`config.mk`:
```
export PLATFORM = asap7
export DESIGN_NAME = coeff_mem_loader
export DESIGN_NICKNAME = d
export VERILOG_FILES = /design/src/rtl/coeff_mem_loader.sv
export SDC_FILE = /design/constraint.sdc
export NUM_CORES = 1
export LEC_CHECK = 0
export BUFFER_PORTS_ARGS = -buffer_cell BUFx2_ASAP7_75t_R
export CAP_MARGIN = 15
export CORE_UTILIZATION = 56
export CORNER = WC
export CTS_BUF_LIST = BUFx8_ASAP7_75t_R
export DETAILED_ROUTE_END_ITERATION = 8
export PLACE_DENSITY = 0.79
export SLEW_MARGIN = 20
export SYNTH_ARGS = -nofsm -noshare
export SYNTH_HDL_FRONTEND = slang
export SYNTH_SLANG_ARGS = --single-unit
```
`constraint.sdc`:
```
# times in ps, capacitances in fF
create_clock -name clk -period 840 [get_ports clk]
set_input_delay 168 -clock clk [delete_from_list [all_inputs] [get_ports clk]]
set_output_delay 168 -clock clk [all_outputs]
set_load 2 [all_outputs]
```
`src/rtl/coeff_mem_loader.sv`:
```
// Coefficient memory loader: streams DATA_DEPTH words into memory, reads them
// back, and compares write and read-back sums to report a checksum and error flag.
module coeff_mem_loader #(
    parameter int DATA_WIDTH = 19,
    parameter int ADDR_WIDTH = 6,
    parameter int DATA_DEPTH = 64
) (
    input  logic                  clk,
    input  logic                  rst_n,
    input  logic                  start,
    input  logic [DATA_WIDTH-1:0] s_data,
    input  logic                  s_valid,
    output logic                  s_ready,
    output logic                  mem_we,
    output logic [ADDR_WIDTH-1:0] mem_addr,
    output logic [DATA_WIDTH-1:0] mem_wdata,
    input  logic [DATA_WIDTH-1:0] mem_rdata,
    output logic                  busy,
    output logic                  done,
    output logic                  err,
    output logic [24:0]           checksum
);

    localparam int SUM_WIDTH = 25;
    localparam logic [ADDR_WIDTH-1:0] LAST_ADDR = ADDR_WIDTH'(DATA_DEPTH - 1);

    typedef enum logic [1:0] {
        IDLE,
        LOAD,
        VERIFY,
        CHECK
    } state_t;

    state_t                state, state_next;
    logic [ADDR_WIDTH-1:0] waddr, raddr;
    logic [SUM_WIDTH-1:0]  wsum, rsum, rsum_next;
    logic                  rd_pending;
    logic                  accept;

    assign accept = (state == LOAD) && s_valid;

    // Read data trails its address by one cycle, so the sum lags the address.
    assign rsum_next = rsum + (rd_pending ? SUM_WIDTH'(mem_rdata) : SUM_WIDTH'(0));

    always_comb begin
        // NOTE: every output gets a default first so no path leaves it unassigned (no latches).
        state_next = state;
        s_ready    = 1'b0;
        mem_we     = 1'b0;
        mem_addr   = '0;
        mem_wdata  = '0;
        busy       = 1'b1;
        case (state)
            IDLE: begin
                busy = 1'b0;
                if (start) state_next = LOAD;
            end
            LOAD: begin
                s_ready   = 1'b1;
                mem_we    = s_valid;
                mem_addr  = waddr;
                mem_wdata = s_data;
                if (s_valid && waddr == LAST_ADDR) state_next = VERIFY;
            end
            VERIFY: begin
                mem_addr = raddr;
                if (raddr == LAST_ADDR) state_next = CHECK;
            end
            CHECK: state_next = IDLE;
            default: state_next = IDLE;
        endcase
    end

    // NOTE: sequential state uses non-blocking assignments so every register samples pre-edge values.
    always_ff @(posedge clk or negedge rst_n) begin
        if (!rst_n) begin
            state      <= IDLE;
            waddr      <= '0;
            raddr      <= '0;
            wsum       <= '0;
            rsum       <= '0;
            rd_pending <= 1'b0;
            done       <= 1'b0;
            err        <= 1'b0;
            checksum   <= '0;
        end else begin
            state      <= state_next;
            rd_pending <= (state == VERIFY);
            case (state)
                IDLE: begin
                    if (start) begin
                        waddr <= '0;
                        raddr <= '0;
                        wsum  <= '0;
                        rsum  <= '0;
                        done  <= 1'b0;
                        err   <= 1'b0;
                    end
                end
                LOAD: begin
                    if (accept) begin
                        waddr <= waddr + 1'b1;
                        wsum  <= wsum + SUM_WIDTH'(s_data);
                    end
                end
                VERIFY: begin
                    raddr <= raddr + 1'b1;
                    rsum  <= rsum_next;
                end
                CHECK: begin
                    // The final read word lands this cycle, so compare against rsum_next.
                    rsum     <= rsum_next;
                    done     <= 1'b1;
                    err      <= (wsum != rsum_next);
                    checksum <= wsum;
                end
                default: ;
            endcase
        end
    end

endmodule

```
==> results of run 1 <==
## kinds of logic (layout without fill, tap and decap cells)
group	after synthesis	count (layout)	synth area share
other	1	92	0.0003191
DFF	92	92	0.2544
AOI/OAI and AO/OA	339	339	0.3057
adders and majority gates	20	20	0.02021
xor gates and xnor gates	90	90	0.1056
and+or+nand+nor	337	337	0.2279
buffers and inverters	199	265	0.08583
## registers in the layout (all words and copies together), names as in the netlist
signal and flops:
checksum 25, rsum 25, wsum 25, raddr 6, waddr 6, state 2
done 1, err 1, rd_pending 1
## report_power, final
part | internal, mW | leakage, nW | switching (mW)
Combinational | 0.128 | 1450 | 0.107
Clock | 0.0366 | 46.8 | 0.0434
Sequential | 0.0983 | 194 | 0.0337
Total | 0.263 | 1690 | 0.185
## worst paths after layout
path / endpoint / slack (ps) / cells past startpoint
setup / recovery: err$_DFFE_PN0P_ / 50 / 11
hold / removal: checksum[1]$_DFFE_PN0P_ / 86 / 1
setup reg to reg: err$_DFFE_PN0P_ / 50 / 11
hold reg to reg: raddr[2]$_DFFE_PN0P_ / 95 / 1
max in group asynchronous: rsum[11]$_DFFE_PN0P_ / 629 / 2
min in group clk: raddr[2]$_DFFE_PN0P_ / 95 / 1
## area by class of cell
type / instances / area share
multi-input cells: 786 / 0.5981
repair buffers: 128 / 0.06816
clock buffers: 10 / 0.01157
well taps: 114 / 0.02198
tie cells: 92 / 0.02661
inverters: 121 / 0.03519
flip-flops and latches: 92 / 0.2306
clock inverters: 6 / 0.007809
## stage by stage
| step | instances | setup TNS, ps |
|---|---|---|
| 6_report | 1349 | 0 |
| 5_1_grt | 1349 | 0 |
| 4_1_cts | 1345 | 0 |
| 3_5_place_dp | 1329 | -21.60 |
| 3_3_place_gp | 1327 | -15.35 |
| 2_1_floorplan | 1169 | -2.125 |
## critical path, delay by kind of cell, from the launching register on
family | cells | cell delay (ps)
buf+inv | 2 | 107
compound gates | 2 | 124
flops | 1 | 115
simple gates | 7 | 409
## placed cells by master (no fill, tap or decap), types with 12 or more instances in the layout
master / n
AO22x1: 22
INVx1: 120
OA21x2: 67
AND2x2: 62
OR3x1: 21
NOR2x1: 41
AO32x1: 12
OR2x2: 29
AO21x1: 65
OA211x2: 23
AOI22x1: 12
TIEHIx1: 92
OAI22x1: 22
OAI21x1: 32
OR4x1: 18
MAJx2: 18
NAND2x1: 72
AO221x1: 14
AND3x1: 52
AND4x1: 14
AOI21x1: 25
BUFx2: 116
XNOR2x2: 77
DFFASRHQNx1: 92
## layer usage
| metal | vias up | wire length [µm] | GRT usage |
|---|---|---|---|
| M5 | 0 | 82 | 0.02556 |
| M2 | 5876 | 1017 | 0.2651 |
| M7 | - | 0 | 0 |
| M1 | 3976 | - | - |
| M3 | 708 | 1601 | 0.2583 |
| M4 | 81 | 316 | 0.02127 |
| M6 | 0 | 0 | 0 |
==> flow_summary.json, run 1 <==
{
  "outcome": "completed",
  "cts_setup_buffers": 0,
  "drt_first_pass_iters": 4,
  "synth.top_cell.area_share": 0.2544,
  "cp_max_fo": 55,
  "seq_area_frac_synth": 0.2544,
  "multiInputGateArea_um2": 90.45,
  "ys_types": 47,
  "peakVddDrop_mv": 1.539,
  "cap_viol_max_count": 0,
  "htree_levels": 3,
  "setup.worst_path.start": "rd_pending$_DFF_PN0_",
  "clkLatencyLatePin_ps": 81,
  "place_area_um2": 147.4,
  "dp_hpwl_mm": 2.343,
  "crit_chain": "INVx3, BUFx5, AND5x1, OR3x1, AO31x2, AO221x1, NOR3x1, OR4x1, OR5x1, OR5x1, AND2x2",
  "maxSlewHeadroom": 0.3533,
  "async_flop_share": 1.000,
  "slowest_stage": "DFFASRHQNx1",
  "critPathKind": "flop to flop",
  "hold-worst-slack_ps": 86.13,
  "synth_most_common_cell": "INVx1",
  "p_leak_nw": 1692,
  "stdcell_area_um2": 151.2,
  "grt_overflow": 0,
  "seq_area_um2": 34.88,
  "routed_wl_mm": 3.017,
  "critPathLaunchType": "flop",
  "pre_cts_slack_ps": -21.60,
  "grt_pass1_wl_mm": 4.750,
  "synth_warnings": 1,
  "drt_iter0_drc": 242,
  "slew_violations": 0,
  "final_util": 0.6297,
  "yosys-top-cells-count": "INVx1 (120), DFFASRHQNx1 (92), XNOR2x2 (77)",
  "grt_max_degree": 60,
  "gp_congestion": 0.6015,
  "crit_required_ps": 916,
  "drive_gt1_frac": 0.3749,
  "postRouteAntennaNets": 0,
  "ys.flop_type": "DFFASRHQNx1",
  "synthCells": 1078,
  "end_kind": "flop",
  "grt_setup_unrepaired": "false",
  "worst_path_largest_cell_delay_ps": 115,
  "finClkSkew_ps": 5.859,
  "clock.fmax_mhz": 1266,
  "cts_buffers": 9,
  "wl_per_cell_um": 2.236,
  "num_vias": 10640,
  "start_util": 0.5708,
  "netlist_top_cells_area": "DFFASRHQNx1 (25%), XNOR2x2 (9.0%), OA21x2 (5.0%)",
  "cts.sinks": 92,
  "portBuffers": 96,
  "cts-hold-fix-buffers": 0,
  "clock_path_buffers": 2,
  "worst_pin_slew_ps": 207.0,
  "ys_seq_elements": 92,
  "worst-endpoint-arrival_ps": 867,
  "clkTransAtPathRegs_ps": 31,
  "final-setup-viol-count": 0,
  "first_global_vias": 9614,
  "fin_crit_ps": 790.0,
  "grtUsageTotal": 0.1177,
  "diodes": 0,
  "cts_tree": "done",
  "yosys.area.top_type": "DFFASRHQNx1",
  "root_buffer": "BUFx8",
  "nets": 1274,
  "area_growth_pct": 10.33,
  "drc_errors": 0,
  "avgViaCountPerCell": 7.888,
  "finalHoldViolCount": 0,
  "cts_resized": 0,
  "die_area_um2": 311.3,
  "die_w_um": 17.65,
  "fin_crit_sh": 0.9405,
  "total_power_mw": 0.4489,
  "power.density_nw_per_um2": 2968,
  "syn_avg_cell_area_um2": 0.1272,
  "core_area_um2": 240.2,
  "hp-class": "input pin to async pin",
  "r2r_start": "rd_pending$_DFF_PN0_",
  "io_pins": 97,
  "cp_common_cell": "OR5x1",
  "synth_area_um2": 137.1,
  "die-height_um": 17.65,
  "fin_ws_ps": 49.98,
  "fillCellCount": 1273,
  "rows": 57
}
No activity file was read; power rests on OpenSTA's default activity.
==> inputs of run 2 (changes only) <==
--- a/config.mk
+++ b/config.mk
@@ -7,11 +7,11 @@
 export LEC_CHECK = 0
 export BUFFER_PORTS_ARGS = -buffer_cell BUFx2_ASAP7_75t_R
 export CAP_MARGIN = 15
-export CORE_UTILIZATION = 56
+export CORE_UTILIZATION = 41
 export CORNER = WC
 export CTS_BUF_LIST = BUFx8_ASAP7_75t_R
 export DETAILED_ROUTE_END_ITERATION = 8
-export PLACE_DENSITY = 0.79
+export PLACE_DENSITY = 0.62
 export SLEW_MARGIN = 20
 export SYNTH_ARGS = -nofsm -noshare
 export SYNTH_HDL_FRONTEND = slang
==> run 2 against run 1 <==
  * Non-clock buffer count down 2
  * First-iteration DRC count up 22%
  * Clock skew up 0.26 ps
  * Largest cell class unchanged
  * Highest routed layer unchanged
  * Global-route usage down 2.4 points
  * Routed wire length up 5.6%
  * Sequential power about the same
  * Die area up 32%
  * Combinational power about the same
  * Worst hold slack better by 8.2 ps
  * Maximum frequency about the same
==> flow_summary.json, run 2 (synthesis results as in run 1) <==
{
  "clkLatencyLatePin_ps": 83,
  "critPathKind": "flop to flop",
  "grtUsageTotal": 0.09349,
  "gp_congestion": 0.5723,
  "critPathLaunchType": "flop",
  "start_util": 0.4152,
  "p_sw_frac": 0.4128,
  "drc_errors": 0,
  "total_power_mw": 0.4433,
  "cts_buffers": 9,
  "root_buffer": "BUFx8",
  "worst-endpoint-arrival_ps": 866,
  "slowest_stage": "DFFASRHQNx1",
  "dp_hpwl_mm": 2.471,
  "m3_usage": 0.1965,
  "portBuffers": 96,
  "final_cell_mix": "INVx1 (120), BUFx2 (115), DFFASRHQNx1 (92), TIEHIx1 (92), XNOR2x2 (77)",
  "fin_crit_ps": 790.3,
  "pwr-share-seq": 0.295,
  "grtUsagem2": 0.2155,
  "use_m4": 0.01975,
  "die_area_um2": 411.5,
  "diodes": 0,
  "clock_path_buffers": 2,
  "num_vias": 10490,
  "net-switching-power_mw": 0.1830,
  "cts_setup_buffers": 0,
  "postRouteAntennaNets": 0,
  "cap_viol_max_count": 0,
  "p_clk_frac": 0.169,
  "nets": 1272,
  "crit_required_ps": 916,
  "slew_violations": 0,
  "hold-worst-slack_ps": 94.31,
  "timing.setup.tns_ps": 0,
  "die_w_um": 20.29,
  "grt_setup_unrepaired": "false",
  "cts_resized": 0,
  "outcome": "completed",
  "rows": 67,
  "clock.fmax_mhz": 1265,
  "finClkSkew_ps": 6.121,
  "power.density_nw_per_um2": 2938,
  "core_area_um2": 330.2,
  "cts.sinks": 92,
  "hp-class": "flop to flop",
  "peakVddDrop_mv": 1.199,
  "end_kind": "flop",
  "drt_iter0_drc": 296,
  "die-height_um": 20.29,
  "avgViaCountPerCell": 7.672,
  "worst_pin_slew_ps": 219.3,
  "fin_crit_sh": 0.9408,
  "busiest_layer": "M2",
  "first_global_vias": 9454,
  "area_growth_pct": 10.05,
  "htree_levels": 3,
  "finalHoldViolCount": 0,
  "grt_pass1_wl_mm": 4.915,
  "p_leak_nw": 1666,
  "top_regs": "checksum: 25 flops, rsum: 25 flops, wsum: 25 flops",
  "power_frac_comb": 0.536,
  "cts-hold-fix-buffers": 0,
  "internal-power_mw": 0.2586,
  "wl_per_cell_um": 2.331,
  "crit_chain": "OR3x1, FAx1, AND2x2, MAJx2, AO32x1, AOI211x1, OA211x2, OR5x1, XNOR2x1, OR3x1, OR5x1, AND2x2",
  "mostFrequentLayoutCell": "INVx1",
  "grt_overflow": 0,
  "io_pins": 97,
  "routed_wl_mm": 3.186,
  "cp_max_fo": 6,
  "final-setup-viol-count": 0,
  "cts_tree": "done",
  "maxSlewHeadroom": 0.3146,
  "clkTransAtPathRegs_ps": 30,
  "grt_max_degree": 56,
  "worst_path_largest_cell_delay_ps": 114,
  "drt_first_pass_iters": 4,
  "drive_gt1_frac": 0.3739
}
-- run 2: final cells by class --
type	instances	area [µm²]
clock buffer	9	1.575
clock inverter	7	1.108
fill	1737	179.3
inverter	121	5.322
multi-input combinational	786	90.45
sequential	92	34.88
tap	134	3.907
tie	92	4.024
timing repair buffer	126	9.594
-- run 2: power groups by stage --
| stage | combinational [mW] | clock [mW] | sequential (mW) |
|---|---|---|---|
| floorplan | 0.224 | 0 | 0.115 |
| global placement | 0.235 | 0 | 0.133 |
| detailed placement | 0.236 | 0 | 0.134 |
| CTS | 0.237 | 0.0764 | 0.132 |
| global route | 0.248 | 0.0799 | 0.133 |
| finish | 0.237 | 0.0749 | 0.131 |
-- run 2: worst paths after layout --
kind | start | to | slack, ps | cells past startpoint
max in group asynchronous | rst_n | checksum[0]$_DFFE_PN0P_ | 541 | 2
max | rd_pending$_DFF_PN0_ | err$_DFFE_PN0P_ | 50 | 12
max reg2reg | rd_pending$_DFF_PN0_ | err$_DFFE_PN0P_ | 50 | 12
min in group asynchronous | rst_n | rsum[15]$_DFFE_PN0P_ | 118 | 1
min | raddr[2]$_DFFE_PN0P_ | raddr[2]$_DFFE_PN0P_ | 94 | 1
min reg2reg | raddr[2]$_DFFE_PN0P_ | raddr[2]$_DFFE_PN0P_ | 94 | 1
-- run 2: through the flow --
step	cell area, µm²	setup slack [ps]	utilization	instances
after floorplan	141.4	-2.125	-	1169
after global routing	150.9	24.66	0.4569	1367
final	150.9	49.74	0.4569	1367
after detailed placement	147.9	-28.71	0.4480	1349
after global placement	147.7	-19.93	0.4474	1347
after CTS	150.6	49.12	0.4561	1365
-- run 2: per-layer routing --
layer | part of all wire | routed length, µm
M6 | 0 | 0
M2 | 0.39 | 1237
M3 | 0.51 | 1636
M7 | 0 | 0
M5 | 0.024 | 76
M4 | 0.074 | 236
-- run 2: critical path, delay by kind of cell, from the launching register on --
kind,cells,cell delay (ps)
and+or+nand+nor,6,343
AOI/OAI and AO/OA,3,183
DFF,1,114
adders and majority gates,2,102
xor gates and xnor gates,1,39
==> inputs of run 3 (changes only) <==
--- a/config.mk
+++ b/config.mk
@@ -11,6 +11,7 @@
 export CORNER = WC
 export CTS_BUF_LIST = BUFx8_ASAP7_75t_R
 export DETAILED_ROUTE_END_ITERATION = 8
+export GPL_TIMING_DRIVEN = 0
 export PLACE_DENSITY = 0.62
 export SLEW_MARGIN = 20
 export SYNTH_ARGS = -nofsm -noshare
==> run 3 against run 2 <==
  * Highest routed layer unchanged
  * Largest cell class unchanged
  * Worst setup slack got worse by 24 ps
  * Total power increased by 0.97%
  * Critical path type unchanged
  * Count of clock-buffer cells in the layout unchanged
  * Utilization increased by 1.2 points
  * Global-route usage increased by 0.50 points
  * Worst hold slack got worse by 21 ps
==> flow_summary.json, run 3 (synthesis results as in run 1) <==
{
  "start_util": 0.4152,
  "area_growth_pct": 12.92,
  "worst_pin_slew_ps": 138.0,
  "internal-power_mw": 0.2641,
  "routed_wl_mm": 3.382,
  "dp_hpwl_mm": 2.709,
  "clock_path_buffers": 2,
  "num_vias": 10820,
  "mostFrequentLayoutCell": "BUFx2",
  "drive_gt1_frac": 0.3956,
  "drt_first_pass_iters": 4,
  "worst_path_largest_cell_delay_ps": 102,
  "core_area_um2": 330.2,
  "final-setup-viol-count": 0,
  "drt_iter0_drc": 233,
  "fin_crit_sh": 0.9689,
  "gp_congestion": 0.5960,
  "outcome": "completed",
  "root_buffer": "BUFx8",
  "pre_cts_slack_ps": -114.4,
  "crit_required_ps": 915,
  "peakVddDrop_mv": 1.253,
  "net-switching-power_mw": 0.1817,
  "clkTransAtPathRegs_ps": 31,
  "critPathKind": "flop to flop",
  "cts.sinks": 92,
  "cap_viol_max_count": 0,
  "clock.fmax_mhz": 1229,
  "first_global_vias": 9758,
  "fin_ws_ps": 26.10,
  "portBuffers": 84,
  "slew_violations": 0,
  "grt_overflow": 0,
  "grt_setup_unrepaired": "false",
  "maxSlewHeadroom": 0.5688,
  "cp_max_fo": 6,
  "rows": 67,
  "diodes": 0,
  "end_kind": "flop",
  "grt_max_degree": 46,
  "die_area_um2": 411.5,
  "worst-endpoint-arrival_ps": 889,
  "drc_errors": 0,
  "m2Wirelength_mm": 1.308,
  "grt_pass1_wl_mm": 5.108,
  "top_layer": "M5",
  "p_clk_frac": 0.159,
  "fin_crit_ps": 813.9,
  "m4_length_um": 295,
  "final_cell_mix": "BUFx2 (153), INVx1 (122), DFFASRHQNx1 (92), TIEHIx1 (92), XNOR2x2 (77)",
  "die-height_um": 20.29,
  "io_pins": 97,
  "timing.setup.tns_ps": 0,
  "power_frac_comb": 0.581,
  "slowest_stage": "DFFASRHQNx1",
  "cts_buffers": 9,
  "critPathBufInv": 3,
  "avgViaCountPerCell": 7.655,
  "finalHoldViolCount": 0,
  "total_power_mw": 0.4476,
  "hp-class": "input pin to async pin",
  "p_sw_frac": 0.4060,
  "cts-hold-fix-buffers": 0,
  "postRouteAntennaNets": 0,
  "fillCellCount": 1801,
  "clkLatencyLatePin_ps": 82,
  "wl_per_cell_um": 2.393,
  "top_regs": "checksum: 25 flops, rsum: 25 flops, wsum: 25 flops",
  "die_w_um": 20.29,
  "finClkSkew_ps": 5.989,
  "crit_family": "simple AND/OR/NAND/NOR gates",
  "nets": 1318,
  "p_leak_nw": 1764,
  "crit_chain": "BUFx6f, OR3x2, FAx1, AND2x2, MAJx2, AO32x1, BUFx6f, BUFx3, AOI221x1, OR4x1, AO21x1, AO211x2, OR5x1, OR5x1, AND2x2",
  "cts_tree": "done",
  "pwr-share-seq": 0.260,
  "critPathLaunchType": "flop",
  "htree_levels": 3,
  "grtUsageTotal": 0.09844,
  "power.density_nw_per_um2": 2892,
  "wl_m3_mm": 1.680
}
[run 3: cell count changes in the layout (fill, tap and decap cells not counted), sizes merged]
cell,before,now
BUF,135,181
CKINVDC,2,1
INV,126,127
[run 3: per-layer routing]
layer / track usage / vias up
M1: - / 4064
M2: 0.2292 / 6064
M3: 0.2050 / 602
M4: 0.01890 / 86
M5: 0.02427 / 0
M6: 0 / 0
M7: 0 / -
[run 3: power by group through the flow]
| stage | clock network (mW) | registers (mW) | logic (mW) |
|---|---|---|---|
| after CTS | 0.0727 | 0.117 | 0.260 |
| after global routing | 0.0760 | 0.118 | 0.272 |
| after floorplan | 0 | 0.115 | 0.224 |
| after detailed placement | 0 | 0.119 | 0.259 |
| final | 0.0711 | 0.116 | 0.260 |
| after global placement | 0 | 0.119 | 0.257 |
[run 3: area by class of cell]
type | instances | area, µm² | area share
inverters | 121 | 5.322 | 0.03438
flip-flops and latches | 92 | 34.88 | 0.2253
repair buffers | 98 | 7.961 | 0.05143
plain buffers | 74 | 5.934 | 0.03833
multi-input cells | 786 | 90.47 | 0.5844
clock buffers | 9 | 1.575 | 0.01017
well taps | 134 | 3.907 | 0.02524
tie cells | 92 | 4.024 | 0.02600
clock inverters | 7 | 0.7290 | 0.004709
[run 3: path summary, 6_finish.rpt]
kind | start | slack, ps | depth (start not counted) | to
min in group clk | raddr[2]$_DFFE_PN0P_ | 95 | 1 | raddr[2]$_DFFE_PN0P_
max in group asynchronous | rst_n | 620 | 3 | wsum[5]$_DFFE_PN0P_
hold reg to reg | raddr[2]$_DFFE_PN0P_ | 95 | 1 | raddr[2]$_DFFE_PN0P_
setup reg to reg | rd_pending$_DFF_PN0_ | 26 | 15 | err$_DFFE_PN0P_
hold / removal | rst_n | 74 | 1 | rsum[14]$_DFFE_PN0P_
setup / recovery | rd_pending$_DFF_PN0_ | 26 | 15 | err$_DFFE_PN0P_
[run 3: per-stage QoR]
stage	util	instances	hold slack, ps	area, µm²
floorplan	-	1169	89.49	141.4
global placement	0.4585	1387	92.79	151.4
detailed placement	0.4610	1389	94.59	152.2
CTS	0.4680	1410	72.26	154.5
global route	0.4688	1413	69.86	154.8
finish	0.4688	1413	73.59	154.8
[run 3: what timing repair did]
action / 4_1_cts / 5_1_grt
pin swaps: 9 / 7
setup buffers: 8 / 3
endpoints found under the hold margin: 0 / 0
resized for setup: 3 / 1
gates cloned: 0 / 1
setup endpoints to repair: 2 / 1
